## src/rtl/tt_pfd_tdc_if.sv

```systemverilog
// Bundle of the phase-detector clock inputs, detector outputs and scan pins.
// The master side drives the asynchronous clocks and scan inputs; the slave side is the detector.
interface tt_pfd_tdc_if #(
   parameter int ERR_W = 8
);
   logic             i_clk_ref;
   logic             i_clk_div;
   logic             o_up;
   logic             o_down;
   logic [ERR_W-1:0] o_err;
   logic             o_err_valid;
   logic             o_slip;
   logic             o_lock;
   logic             i_scan_en;
   logic             i_scan_in;
   logic             o_scan_out;

   modport master (
      output i_clk_ref, i_clk_div, i_scan_en, i_scan_in,
      input  o_up, o_down, o_err, o_err_valid, o_slip, o_lock, o_scan_out
   );

   modport slave (
      input  i_clk_ref, i_clk_div, i_scan_en, i_scan_in,
      output o_up, o_down, o_err, o_err_valid, o_slip, o_lock, o_scan_out
   );
endinterface

```

## src/rtl/tt_pfd_tdc.sv

```systemverilog
// Digital PFD with saturating time-to-digital phase error, slip flag and scan chain.
// Optional lock detector enabled by defining TT_PFD_LOCK_DET_EN.
module tt_pfd_tdc #(
   parameter int SYNC_STAGES = 2,
   parameter int ERR_W       = 8,
   parameter int LOCK_TOL    = 1,
   parameter int LOCK_COUNT  = 16
) (
   input  logic        i_clk_gen,
   input  logic        i_rst_n,
   tt_pfd_tdc_if.slave pfd_if
);

   localparam int CH_W  = SYNC_STAGES + 1;
   localparam int CNT_W = ERR_W - 1;
   localparam logic [CNT_W-1:0] CNT_MAX = {CNT_W{1'b1}};
   localparam logic [CNT_W-1:0] CNT_ONE = CNT_W'(1);

   typedef enum logic [1:0] {
      ST_IDLE = 2'd0,
      ST_UP   = 2'd1,
      ST_DOWN = 2'd2
   } state_t;

   // Index 0 is the first synchroniser stage, CH_W-1 the history flop.
   logic [CH_W-1:0]  ref_ch_q, ref_ch_d;
   logic [CH_W-1:0]  div_ch_q, div_ch_d;
   state_t           state_q, state_d;
   logic [CNT_W-1:0] cnt_q, cnt_d;
   logic             up_q, up_d;
   logic             down_q, down_d;
   logic [ERR_W-1:0] err_q, err_d;
   logic             err_valid_q, err_valid_d;
   logic             slip_q, slip_d;

   logic             ref_edge_s, div_edge_s;
   logic [CNT_W-1:0] cnt_inc_s;
   logic [ERR_W-1:0] pos_err_s, neg_err_s;

   // Synchronisers double as the scan chain: ref chain feeds the div chain in scan mode.
   always_comb begin
      if (pfd_if.i_scan_en) begin
         ref_ch_d = {ref_ch_q[CH_W-2:0], pfd_if.i_scan_in};
         div_ch_d = {div_ch_q[CH_W-2:0], ref_ch_q[CH_W-1]};
      end else begin
         ref_ch_d = {ref_ch_q[CH_W-2:0], pfd_if.i_clk_ref};
         div_ch_d = {div_ch_q[CH_W-2:0], pfd_if.i_clk_div};
      end
   end

   assign ref_edge_s = ~pfd_if.i_scan_en & ref_ch_q[CH_W-2] & ~ref_ch_q[CH_W-1];
   assign div_edge_s = ~pfd_if.i_scan_en & div_ch_q[CH_W-2] & ~div_ch_q[CH_W-1];
   assign cnt_inc_s  = (cnt_q == CNT_MAX) ? cnt_q : cnt_q + CNT_ONE;
   assign pos_err_s  = {1'b0, cnt_q};
   assign neg_err_s  = {ERR_W{1'b0}} - pos_err_s;

   // Next-state and strobe logic of the UP/DOWN/IDLE machine.
   always_comb begin
      state_d     = state_q;
      cnt_d       = cnt_q;
      err_d       = err_q;
      err_valid_d = 1'b0;
      slip_d      = 1'b0;
      if (pfd_if.i_scan_en) begin
         state_d = state_q;
      end else begin
         case (state_q)
            ST_IDLE: begin
               if (ref_edge_s && div_edge_s) begin
                  err_valid_d = 1'b1;
                  err_d       = {ERR_W{1'b0}};
               end else if (ref_edge_s) begin
                  state_d = ST_UP;
                  cnt_d   = CNT_ONE;
               end else if (div_edge_s) begin
                  state_d = ST_DOWN;
                  cnt_d   = CNT_ONE;
               end else begin
                  state_d = ST_IDLE;
               end
            end
            ST_UP: begin
               if (ref_edge_s && div_edge_s) begin
                  err_valid_d = 1'b1;
                  err_d       = pos_err_s;
                  cnt_d       = CNT_ONE;
               end else if (div_edge_s) begin
                  state_d     = ST_IDLE;
                  err_valid_d = 1'b1;
                  err_d       = pos_err_s;
               end else if (ref_edge_s) begin
                  slip_d = 1'b1;
                  cnt_d  = cnt_inc_s;
               end else begin
                  cnt_d = cnt_inc_s;
               end
            end
            ST_DOWN: begin
               if (ref_edge_s && div_edge_s) begin
                  err_valid_d = 1'b1;
                  err_d       = neg_err_s;
                  cnt_d       = CNT_ONE;
               end else if (ref_edge_s) begin
                  state_d     = ST_IDLE;
                  err_valid_d = 1'b1;
                  err_d       = neg_err_s;
               end else if (div_edge_s) begin
                  slip_d = 1'b1;
                  cnt_d  = cnt_inc_s;
               end else begin
                  cnt_d = cnt_inc_s;
               end
            end
            default: begin
               state_d = ST_IDLE;
            end
         endcase
      end
      up_d   = (state_d == ST_UP);
      down_d = (state_d == ST_DOWN);
   end

   // State, counter, synchroniser and output registers.
   always_ff @(posedge i_clk_gen) begin
      if (!i_rst_n) begin
         ref_ch_q    <= {CH_W{1'b0}};
         div_ch_q    <= {CH_W{1'b0}};
         state_q     <= ST_IDLE;
         cnt_q       <= {CNT_W{1'b0}};
         up_q        <= 1'b0;
         down_q      <= 1'b0;
         err_q       <= {ERR_W{1'b0}};
         err_valid_q <= 1'b0;
         slip_q      <= 1'b0;
      end else begin
         ref_ch_q    <= ref_ch_d;
         div_ch_q    <= div_ch_d;
         state_q     <= state_d;
         cnt_q       <= cnt_d;
         up_q        <= up_d;
         down_q      <= down_d;
         err_q       <= err_d;
         err_valid_q <= err_valid_d;
         slip_q      <= slip_d;
      end
   end

`ifdef TT_PFD_LOCK_DET_EN
   localparam int LC_W = $clog2(LOCK_COUNT + 1);
   localparam logic [LC_W-1:0]         LC_MAX = LC_W'(LOCK_COUNT);
   localparam logic signed [ERR_W-1:0] TOL_P  = ERR_W'(LOCK_TOL);
   localparam logic signed [ERR_W-1:0] TOL_N  = -TOL_P;

   logic [LC_W-1:0] lcnt_q, lcnt_d;
   logic            lock_q, lock_d;
   logic            in_tol_s;

   assign in_tol_s = ($signed(err_q) <= TOL_P) && ($signed(err_q) >= TOL_N);

   // Lock qualification works on the registered strobes, so it reacts one cycle later.
   always_comb begin
      lcnt_d = lcnt_q;
      lock_d = lock_q;
      if (pfd_if.i_scan_en) begin
         lcnt_d = lcnt_q;
      end else if (slip_q || (err_valid_q && !in_tol_s)) begin
         lcnt_d = {LC_W{1'b0}};
         lock_d = 1'b0;
      end else if (err_valid_q) begin
         lcnt_d = (lcnt_q == LC_MAX) ? lcnt_q : lcnt_q + LC_W'(1);
         lock_d = (lcnt_d == LC_MAX);
      end else begin
         lcnt_d = lcnt_q;
      end
   end

   // Lock counter registers.
   always_ff @(posedge i_clk_gen) begin
      if (!i_rst_n) begin
         lcnt_q <= {LC_W{1'b0}};
         lock_q <= 1'b0;
      end else begin
         lcnt_q <= lcnt_d;
         lock_q <= lock_d;
      end
   end
`else
   logic lock_q;
   assign lock_q = 1'b0;
`endif

   assign pfd_if.o_up        = up_q;
   assign pfd_if.o_down      = down_q;
   assign pfd_if.o_err       = err_q;
   assign pfd_if.o_err_valid = err_valid_q;
   assign pfd_if.o_slip      = slip_q;
   assign pfd_if.o_lock      = lock_q;
   assign pfd_if.o_scan_out  = div_ch_q[CH_W-1];

endmodule

```

## src/flat_wrapper.sv

```systemverilog
// flat-port wrapper written by rule: the top's interface ports become plain ports
module tt_pfd_tdc_flat 
#(
   parameter int SYNC_STAGES = 2,
   parameter int ERR_W       = 8,
   parameter int LOCK_TOL    = 1,
   parameter int LOCK_COUNT  = 16
)
  (i_clk_gen, i_rst_n, pfd_if_i_clk_ref, pfd_if_i_clk_div, pfd_if_i_scan_en, pfd_if_i_scan_in, pfd_if_o_up, pfd_if_o_down, pfd_if_o_err, pfd_if_o_err_valid, pfd_if_o_slip, pfd_if_o_lock, pfd_if_o_scan_out);
  tt_pfd_tdc_if #(.ERR_W(ERR_W)) pfd_if_i ();
  input  logic i_clk_gen;
  input  logic i_rst_n;
  input wire logic [$bits(pfd_if_i.i_clk_ref)-1:0] pfd_if_i_clk_ref;
  input wire logic [$bits(pfd_if_i.i_clk_div)-1:0] pfd_if_i_clk_div;
  input wire logic [$bits(pfd_if_i.i_scan_en)-1:0] pfd_if_i_scan_en;
  input wire logic [$bits(pfd_if_i.i_scan_in)-1:0] pfd_if_i_scan_in;
  output wire logic [$bits(pfd_if_i.o_up)-1:0] pfd_if_o_up;
  output wire logic [$bits(pfd_if_i.o_down)-1:0] pfd_if_o_down;
  output wire logic [$bits(pfd_if_i.o_err)-1:0] pfd_if_o_err;
  output wire logic [$bits(pfd_if_i.o_err_valid)-1:0] pfd_if_o_err_valid;
  output wire logic [$bits(pfd_if_i.o_slip)-1:0] pfd_if_o_slip;
  output wire logic [$bits(pfd_if_i.o_lock)-1:0] pfd_if_o_lock;
  output wire logic [$bits(pfd_if_i.o_scan_out)-1:0] pfd_if_o_scan_out;
  assign pfd_if_i.i_clk_ref = pfd_if_i_clk_ref;
  assign pfd_if_i.i_clk_div = pfd_if_i_clk_div;
  assign pfd_if_i.i_scan_en = pfd_if_i_scan_en;
  assign pfd_if_i.i_scan_in = pfd_if_i_scan_in;
  assign pfd_if_o_up = pfd_if_i.o_up;
  assign pfd_if_o_down = pfd_if_i.o_down;
  assign pfd_if_o_err = pfd_if_i.o_err;
  assign pfd_if_o_err_valid = pfd_if_i.o_err_valid;
  assign pfd_if_o_slip = pfd_if_i.o_slip;
  assign pfd_if_o_lock = pfd_if_i.o_lock;
  assign pfd_if_o_scan_out = pfd_if_i.o_scan_out;
  tt_pfd_tdc #(.SYNC_STAGES(SYNC_STAGES), .ERR_W(ERR_W), .LOCK_TOL(LOCK_TOL), .LOCK_COUNT(LOCK_COUNT)) u_core (.i_clk_gen(i_clk_gen), .i_rst_n(i_rst_n), .pfd_if(pfd_if_i));
endmodule
```

## config.mk

```make
export PLATFORM = asap7
export DESIGN_NAME = tt_pfd_tdc_flat
export DESIGN_NICKNAME = d
export VERILOG_FILES = /design/src/rtl/tt_pfd_tdc_if.sv /design/src/rtl/tt_pfd_tdc.sv /design/src/flat_wrapper.sv
export SDC_FILE = /design/constraint.sdc
export NUM_CORES = 1
export LEC_CHECK = 0
export ABC_AREA = 1
export ABC_CLOCK_PERIOD_IN_PS = 470
export BUFFER_PORTS_ARGS = -buffer_cell BUFx2_ASAP7_75t_R
export CORE_MARGIN = 3
export CORE_UTILIZATION = 35
export CORNER = TC
export DETAILED_ROUTE_END_ITERATION = 7
export HOLD_SLACK_MARGIN = 10.0
export PLACE_DENSITY = 0.59
export SLEW_MARGIN = 20
export SYNTH_ARGS = -nofsm -noshare
export SYNTH_HDL_FRONTEND = slang
export SYNTH_SLANG_ARGS = --single-unit
```

## constraint.sdc

```tcl
# times in ps, capacitances in fF
create_clock -name i_clk_gen -period 470 [get_ports i_clk_gen]
set_clock_uncertainty 20 [all_clocks]
set_input_delay 94 -clock i_clk_gen [delete_from_list [all_inputs] [get_ports i_clk_gen]]
set_output_delay 94 -clock i_clk_gen [all_outputs]
set_load 0.5 [all_outputs]
```

## asap7_excerpts/config.mk

```make
# Excerpt of asap7/config.mk
# A value set with ?= is a default, which the design's own settings replace.
export DONT_USE_CELLS          = *x1p*_ASAP7* *xp*_ASAP7*
export DONT_USE_CELLS          += SDF* ICG*
export IO_PLACER_H             ?= M4
export IO_PLACER_V             ?= M5
export MIN_ROUTING_LAYER       ?= M2
export MIN_CLK_ROUTING_LAYER   ?= M4
export MAX_ROUTING_LAYER       ?= M7
```

## asap7_excerpts/tech.lef

```lef
# Excerpt of asap7/lef/asap7_tech_1x_201209.lef
LAYER M1
  TYPE ROUTING ;
  DIRECTION VERTICAL ;
  PITCH 0.036 ;
  WIDTH 0.018 ;
END M1
LAYER M2
  TYPE ROUTING ;
  DIRECTION HORIZONTAL ;
  WIDTH 0.018 ;
  PITCH 0.045 0.036 ;
END M2
LAYER M3
  TYPE ROUTING ;
  DIRECTION VERTICAL ;
  PITCH 0.036 ;
  WIDTH 0.018 ;
END M3
LAYER M4
  TYPE ROUTING ;
  DIRECTION HORIZONTAL ;
  PITCH 0.048 ;
  WIDTH 0.024 ;
END M4
LAYER M5
  TYPE ROUTING ;
  DIRECTION VERTICAL ;
  PITCH 0.048 ;
  WIDTH 0.024 ;
END M5
LAYER M6
  TYPE ROUTING ;
  DIRECTION HORIZONTAL ;
  PITCH 0.064 ;
  WIDTH 0.032 ;
END M6
LAYER M7
  TYPE ROUTING ;
  DIRECTION VERTICAL ;
  PITCH 0.064 ;
  WIDTH 0.032 ;
  TYPE ROUTING ;
  DIRECTION VERTICAL ;
END M7
# Excerpt of asap7/lef/asap7sc7p5t_28_R_1x_220121a.lef
SITE asap7sc7p5t
  CLASS CORE ;
  SIZE 0.054 BY 0.270 ;
END asap7sc7p5t
```

## asap7_excerpts/setRC.tcl

```tcl
# Excerpt of asap7/setRC.tcl
# kohm/um and fF/um, for estimates until the routed wires are extracted.
set_layer_rc -layer M2 -resistance 4.62311E-02 -capacitance 1.84542E-01
set_layer_rc -layer M3 -resistance 3.63251E-02 -capacitance 1.53955E-01
set_layer_rc -layer M4 -resistance 2.03083E-02 -capacitance 1.89434E-01
set_layer_rc -layer M5 -resistance 1.93005E-02 -capacitance 1.71593E-01
set_layer_rc -layer M6 -resistance 1.18619E-02 -capacitance 1.76146E-01
set_layer_rc -layer M7 -resistance 1.25311E-02 -capacitance 1.47030E-01
set_wire_rc -signal -resistance 3.23151E-02 -capacitance 1.73323E-01
set_wire_rc -clock -resistance 5.13971E-02 -capacitance 1.44549E-01
```

## asap7_excerpts/cells.lib

```liberty
/* An excerpt, not the whole library; the values are those that the flow read. Cells: for some kinds
   of gate, the type with the most total area after synthesis. It also covers part of the worst
   setup path after synthesis. Delay tables are given for some arcs of that path, cut to the rows
   and columns near its slews and loads. Units and nominal conditions, the same in each file, are
   given once. Everything else is left out. */
/* asap7/lib/NLDM/asap7sc7p5t_AO_RVT_TT_nldm_211120.lib.gz */
library (asap7sc7p5t_AO_RVT_TT_nldm_211120) {
  delay_model : table_lookup;
  capacitive_load_unit (1,ff);
  leakage_power_unit : "1pW";
  time_unit : "1ps";
  voltage_unit : "1V";
  nom_temperature : 25;
  nom_voltage : 0.7;
  operating_conditions (PVT_0P7V_25C) {
    process : 1;
    temperature : 25;
    voltage : 0.7;
  }
  lu_table_template (delay_template_7x7_x1) {
    variable_1 : input_net_transition;
    variable_2 : total_output_net_capacitance;
  }
  cell (AOI21x1_ASAP7_75t_R) {
    area : 0.11664;
    leakage_power () {
      value : 126.959;
    }
    pin (Y) {
      direction : output;
      function : "(!A1 * !B) + (!A2 * !B)";
      timing () {
        related_pin : "A1";
        timing_sense : negative_unate;
        timing_type : combinational;
        cell_fall (delay_template_7x7_x1) {
          index_1 ("20, 40");
          index_2 ("0.36, 0.72, 1.44");
          values ( \
            "10.8871, 12.3065, 14.8763", \
            "13.9507, 15.9235, 19.3821" \
          );
        }
      }
    }
    pin (A1) {
      direction : input;
      capacitance : 1.11252;
    }
    pin (A2) {
      direction : input;
      capacitance : 0.963289;
    }
    pin (B) {
      direction : input;
      capacitance : 1.13437;
    }
  }
}
/* asap7/lib/NLDM/asap7sc7p5t_INVBUF_RVT_TT_nldm_220122.lib.gz */
library (asap7sc7p5t_INVBUF_RVT_TT_nldm_211120) {
  lu_table_template (delay_template_7x7_x1) {
    variable_1 : input_net_transition;
    variable_2 : total_output_net_capacitance;
  }
  cell (BUFx6f_ASAP7_75t_R) {
    area : 0.1458;
    pin (Y) {
      direction : output;
      function : "A";
      timing () {
        related_pin : "A";
        timing_sense : positive_unate;
        timing_type : combinational;
        cell_fall (delay_template_7x7_x1) {
          index_1 ("5, 10, 20");
          index_2 ("5.76, 11.52, 23.04");
          values ( \
            "18.1043, 21.8641, 28.5753", \
            "19.9362, 23.7036, 30.4251", \
            "23.4789, 27.2467, 33.9522" \
          );
        }
      }
    }
    pin (A) {
      direction : input;
      capacitance : 1.20287;
    }
  }
  cell (INVx5_ASAP7_75t_R) {
    area : 0.10206;
    pin (Y) {
      direction : output;
      function : "!A";
      timing () {
        related_pin : "A";
        timing_sense : negative_unate;
        timing_type : combinational;
        cell_fall (delay_template_7x7_x1) {
          index_1 ("80, 160");
          index_2 ("2.88, 5.76");
          values ( \
            "15.1485, 20.7386", \
            "19.4751, 27.2404" \
          );
        }
      }
    }
    pin (A) {
      direction : input;
      capacitance : 2.90749;
    }
  }
}
/* asap7/lib/NLDM/asap7sc7p5t_OA_RVT_TT_nldm_211120.lib.gz */
library (asap7sc7p5t_OA_RVT_TT_nldm_211120) {
  lu_table_template (delay_template_7x7_x1) {
    variable_1 : input_net_transition;
    variable_2 : total_output_net_capacitance;
  }
  cell (OAI21x1_ASAP7_75t_R) {
    area : 0.11664;
    leakage_power () {
      value : 140.085;
    }
    pin (Y) {
      direction : output;
      function : "(!A1 * !A2) + (!B)";
      timing () {
        related_pin : "A2";
        timing_sense : negative_unate;
        timing_type : combinational;
        cell_rise (delay_template_7x7_x1) {
          index_1 ("20, 40");
          index_2 ("0.72, 1.44, 2.88, 5.76, 11.52, 23.04");
          values ( \
            "14.1583, 17.2087, 22.8561, 34.0502, 56.3046, 100.952", \
            "17.7709, 21.4119, 27.9083, 39.3948, 61.8334, 106.403" \
          );
        }
      }
    }
    pin (A1) {
      direction : input;
      capacitance : 1.1124;
    }
    pin (A2) {
      direction : input;
      capacitance : 0.952497;
    }
    pin (B) {
      direction : input;
      capacitance : 1.25069;
    }
  }
}
/* asap7/lib/NLDM/asap7sc7p5t_SEQ_RVT_TT_nldm_220123.lib */
library (asap7sc7p5t_SEQ_RVT_TT_nldm_220123) {
  cell (DFFHQNx1_ASAP7_75t_R) {
    area : 0.2916;
    leakage_power () {
      value : 229.737;
    }
    pin (QN) {
      direction : output;
      function : "IQN";
    }
    pin (CLK) {
      direction : input;
      capacitance : 0.474736;
    }
    pin (D) {
      direction : input;
      capacitance : 0.558822;
    }
    ff (IQN,IQNN) {
      clocked_on : "CLK";
      next_state : "!D";
    }
  }
}
/* asap7/lib/NLDM/asap7sc7p5t_SIMPLE_RVT_TT_nldm_211120.lib.gz */
library (asap7sc7p5t_SIMPLE_RVT_TT_nldm_211120) {
  lu_table_template (delay_template_7x7_x1) {
    variable_1 : input_net_transition;
    variable_2 : total_output_net_capacitance;
  }
  cell (NAND2x2_ASAP7_75t_R) {
    area : 0.1458;
    pin (Y) {
      direction : output;
      function : "(!A) + (!B)";
      timing () {
        related_pin : "B";
        timing_sense : negative_unate;
        timing_type : combinational;
        cell_fall (delay_template_7x7_x1) {
          index_1 ("20, 40");
          index_2 ("5.76, 11.52");
          values ( \
            "17.8812, 26.0806", \
            "23.338, 32.9277" \
          );
        }
      }
    }
    pin (A) {
      direction : input;
      capacitance : 1.92205;
    }
    pin (B) {
      direction : input;
      capacitance : 2.03952;
    }
  }
  cell (NAND3x1_ASAP7_75t_R) {
    area : 0.16038;
    leakage_power () {
      value : 116.986;
    }
    pin (Y) {
      direction : output;
      function : "(!A) + (!B) + (!C)";
    }
    pin (A) {
      direction : input;
      capacitance : 1.29358;
    }
    pin (B) {
      direction : input;
      capacitance : 1.26033;
    }
    pin (C) {
      direction : input;
      capacitance : 1.208;
    }
  }
  cell (NOR2x1_ASAP7_75t_R) {
    area : 0.08748;
    leakage_power () {
      value : 82.0628;
    }
    pin (Y) {
      direction : output;
      function : "(!A * !B)";
    }
    pin (A) {
      direction : input;
      capacitance : 1.00136;
    }
    pin (B) {
      direction : input;
      capacitance : 1.01718;
    }
  }
  cell (NOR2x2_ASAP7_75t_R) {
    area : 0.1458;
    pin (Y) {
      direction : output;
      function : "(!A * !B)";
      timing () {
        related_pin : "B";
        timing_sense : negative_unate;
        timing_type : combinational;
        cell_rise (delay_template_7x7_x1) {
          index_1 ("10, 20, 40");
          index_2 ("2.88, 5.76");
          values ( \
            "12.8734, 18.6496", \
            "16.01, 21.7877", \
            "20.4957, 27.949" \
          );
        }
      }
    }
    pin (A) {
      direction : input;
      capacitance : 1.93079;
    }
    pin (B) {
      direction : input;
      capacitance : 2.05083;
    }
  }
}
```

* The excerpt's cells in the synthesized netlist
Instances and area:
- DFFHQNx1 | count 27, area 7.873 µm²
- NOR2x1 | count 32, area 2.799 µm²
- AOI21x1 | count 20, area 2.333 µm²
- OAI21x1 | count 14, area 1.633 µm²
- NAND3x1 | count 10, area 1.604 µm²
- NOR2x2 | count 2, area 0.292 µm²
- BUFx6f | count 1, area 0.146 µm²
- NAND2x2 | count 1, area 0.146 µm²
- INVx5 | count 1, area 0.102 µm²
- types not in the excerpt (18) | count 94, area 7.742 µm²
- total | count 202, area 24.669 µm²

* Cell delays on the worst setup path before layout
Ideal clock, no wire load.
Launch: path kind input -> register, input arrival 94.0 ps
Arc by arc:
- BUFx6f | timing arc A to Y, edge in and out fall to fall, slew at the input 0.0 ps, output load 7.93 fF, arc delay 17.7 ps
- NOR2x2 | timing arc B to Y, edge in and out fall to rise, slew at the input 13.7 ps, output load 3.00 fF, arc delay 14.3 ps
- NAND2x2 | timing arc B to Y, edge in and out rise to fall, slew at the input 22.9 ps, output load 6.97 fF, arc delay 20.5 ps
- OAI21x1 | timing arc A2 to Y, edge in and out fall to rise, slew at the input 29.1 ps, output load 6.86 fF, arc delay 40.8 ps
- INVx3 | timing arc A to Y, edge in and out rise to fall, slew at the input 66.9 ps, output load 2.06 fF, arc delay 15.0 ps
- AOI21x1 | timing arc A2 to Y, edge in and out fall to rise, slew at the input 17.5 ps, output load 10.47 fF, arc delay 51.5 ps
- INVx5 | timing arc A to Y, edge in and out rise to fall, slew at the input 95.9 ps, output load 5.71 fF, arc delay 21.9 ps
- OAI21x1 | timing arc A2 to Y, edge in and out fall to rise, slew at the input 26.1 ps, output load 1.10 fF, arc delay 17.0 ps
- AOI21x1 | timing arc A1 to Y, edge in and out rise to fall, slew at the input 26.9 ps, output load 0.56 fF, arc delay 12.8 ps
End of the path: data arrival time 305.4 ps, required time 441.9 ps, setup slack 136.5 ps

==> flow_summary.toml <==
[die]
fp.dieW_microns = 14.40
std_cell_rows = 30
io_pins = 20
chipHeight_microns = 14.40
coreArea_sq_um = 67.80
dieArea_sq_um = 207.2
initial_core_util_pct = 36.39

[worst_setup_path]
crit_chain = "INVx2 -> NOR2x1 -> AND2x2 -> NOR2x2 -> NAND2x1 -> INVx2 -> OAI21x1 -> AOI21x1"
slowest_stage = "DFFHQNx1"
ff2ff_setup_slack_ps = 138
critPathLaunchType = "flop"
r2r_end = "u_core.pfd_if.o_err[1]"
crit_type = "reg2reg"
critical-path-top-delay-family = "simple AND/OR/NAND/NOR gates"
path_depth = 8
arrival_ps = 351
path_common_cell = "INVx2"
crit_fanout = 7
r2r_start = "u_core.state_q[0]"
r2r_cells = 8
slowest_delay_ps = 86
critical_path_buf_inv_count = 2
crit_path_end_kind = "flop"
required_ps = 488

[layout]
area_growth_syn_to_layout_pct = 12.65
layout-drive-gt1-share_pct = 23.18
fill_cells = 374
n_antenna_cell = 0
final_cell_mix = "INVx1, NOR2x1, DFFHQNx1"
finalInstanceArea_sq_um = 27.79
fin_nets = 227

[global_route]
grt_use_m2_pct = 6.080
grt_pass1_vias = 1562
grt-ovfl-total = 0
grtUsagem3_pct = 4.765
gr-usage-m4_pct = 0.3566
grt_use_total_pct = 2.580
grt_busiest_layer = "M2"
grt_max_degree = 16
grt_pass1_wl_microns = 713

[route]
wl_m4_microns = 11
dr.pass1.iters = 2
routed_wl_microns = 417
wire_per_inst_microns = 1.489
ant_nets = 0
drt_first_iter_violations = 27
vias = 1543
drc_errors = 0
routed_via_density = 5.511
wl_m2_microns = 194
wl_m3_microns = 188

[timing]
tightest_slew_ps = 103.6
fin_setup_tns_ps = 0
final_max_slew_viol_count = 0
setup_viol = 0
timing.final.hold_violations = 0
fin_crit_ps = 332.4
relSlewSlack_pct = 67.63
post-route-period-util_pct = 70.73
rsz0062_at_grt = "false"
fmax_mhz = 3008

[place]
place.port_buffers = 18
finalWeightedCongestion = 0.5308
placement.cell_area_sq_um = 27.37
dp.final_hpwl_microns = 352.8

[worst_hold_path]
hold_path.startpoint = "u_core.ref_ch_q[0]"
min_to = "u_core.ref_ch_q[1]"
hp-class = "reg2reg"
holdPathStages = 1

[clock_tree]
htreeDepth = 1
path_clk_slew_ps = 47
cts-root-buf = "BUFx2"
clock_sinks = 27
clock_latency_ps = 52
cts_tree = "done"
ctsHoldBuffers = 0
cts_setup_buffers = 0
cts_buffers = 3
cts.path.max_buffers = 2
cts_resized = 0

[outcome]
outcome = "finished clean"

[logic_synthesis]
syn-num-nets = 208
synthCells = 202
async_reset_ff_share_pct = 0
yosysWarningCount = 1
ys_seq_elements = 27
avgSynthCellArea_sq_um = 0.1221
ys_seq_area_share_pct = 31.91
yosys_most_used_dff = "DFFHQNx1"
syn_area_sq_um = 24.67
ys_types = 27

[power]
power_leakage_nw = 23.19
p_per_area_nw_per_um2 = 4730
ir_drop_mv = 1.024

[flow_run]
timing.max_cap.violations = 0
[through the flow]
| step | cells | utilization, % | power (mW) | hold WS [ps] | worst slack (ps) |
|---|---|---|---|---|---|
| 4_1_cts | 280 | 40.99 | 0.1326 | 30.02 | 135.9 |
| 3_5_place_dp | 276 | 40.37 | 0.09848 | 30.46 | 100.8 |
| 3_3_place_gp | 276 | 40.37 | 0.09847 | 29.61 | 103.7 |
| 5_1_grt | 280 | 40.99 | 0.1362 | 31.39 | 121.4 |
| 2_1_floorplan | 202 | - | 0.09575 | 28.86 | 136.5 |
| 6_report | 280 | 40.99 | 0.1314 | 29.59 | 137.6 |
[layout make-up]
class / instances / area [sq um] / area share (%)
tap: 60 / 1.750 / 6.296
multi-input combinational: 133 / 14.61 / 52.57
inverter: 36 / 1.691 / 6.086
tie: 1 / 0.04374 / 0.1574
sequential: 27 / 7.873 / 28.33
clock buffer: 4 / 0.4228 / 1.522
timing repair buffer: 19 / 1.400 / 5.037
[report_power, final]
part	internal [mW]	leakage [nW]	total [mW]	switching [mW]
sequential	0.0695	5.97	0.0713	0.00179
combinational	0.00824	16.7	0.0238	0.0156
clock	0.0156	0.512	0.0363	0.0207
[layer usage]
layer	up-vias	part of all wire [%]
M7	-	0
M6	0	0
M5	0	5.5
M4	14	2.6
M3	42	45
M2	817	47
M1	670	-
[flip-flops by register name (all words and copies together), names as in the netlist]
register	count
u_core.cnt_q	7
u_core.div_ch_q	3
u_core.pfd_if.o_down	1
u_core.pfd_if.o_err	8
u_core.pfd_if.o_err_valid	1
u_core.pfd_if.o_slip	1
u_core.pfd_if.o_up	1
u_core.ref_ch_q	3
u_core.state_q	2
[synthesized netlist by cell type (3+ instances only)]
master | number | area [sq um]
NAND2x1 | 17 | 1.487
AND2x2 | 5 | 0.4374
INVx1 | 32 | 1.400
XOR2x2 | 7 | 1.123
NOR2x1 | 32 | 2.799
NOR3x1 | 4 | 0.6415
NAND3x1 | 10 | 1.604
BUFx2 | 3 | 0.2187
DFFHQNx1 | 27 | 7.873
AO21x1 | 6 | 0.5249
AOI21x1 | 20 | 2.333
OA21x2 | 8 | 0.8165
OAI21x1 | 14 | 1.633
[worst max path at each step]
stage	start	to
5_1_grt	u_core.state_q[1]	u_core.pfd_if.o_err[1]
3_3_place_gp	pfd_if_i_scan_en	u_core.cnt_q[0]
6_report	u_core.state_q[0]	u_core.pfd_if.o_err[1]
2_1_floorplan	pfd_if_i_scan_en	u_core.cnt_q[0]
4_1_cts	u_core.state_q[0]	u_core.pfd_if.o_err[1]
3_5_place_dp	pfd_if_i_scan_en	u_core.cnt_q[1]
[kinds of logic after synthesis]
kind of cell | count (synthesis) | share of synthesized area (%)
AOI/OAI and AO/OA | 51 | 23.23
DFF | 27 | 31.91
buffers and inverters | 41 | 8.688
and+or+nand+nor | 75 | 31.44
other | 1 | 0.1773
xor gates and xnor gates | 7 | 4.551
Note: power is estimated with default switching activity, not from simulation.
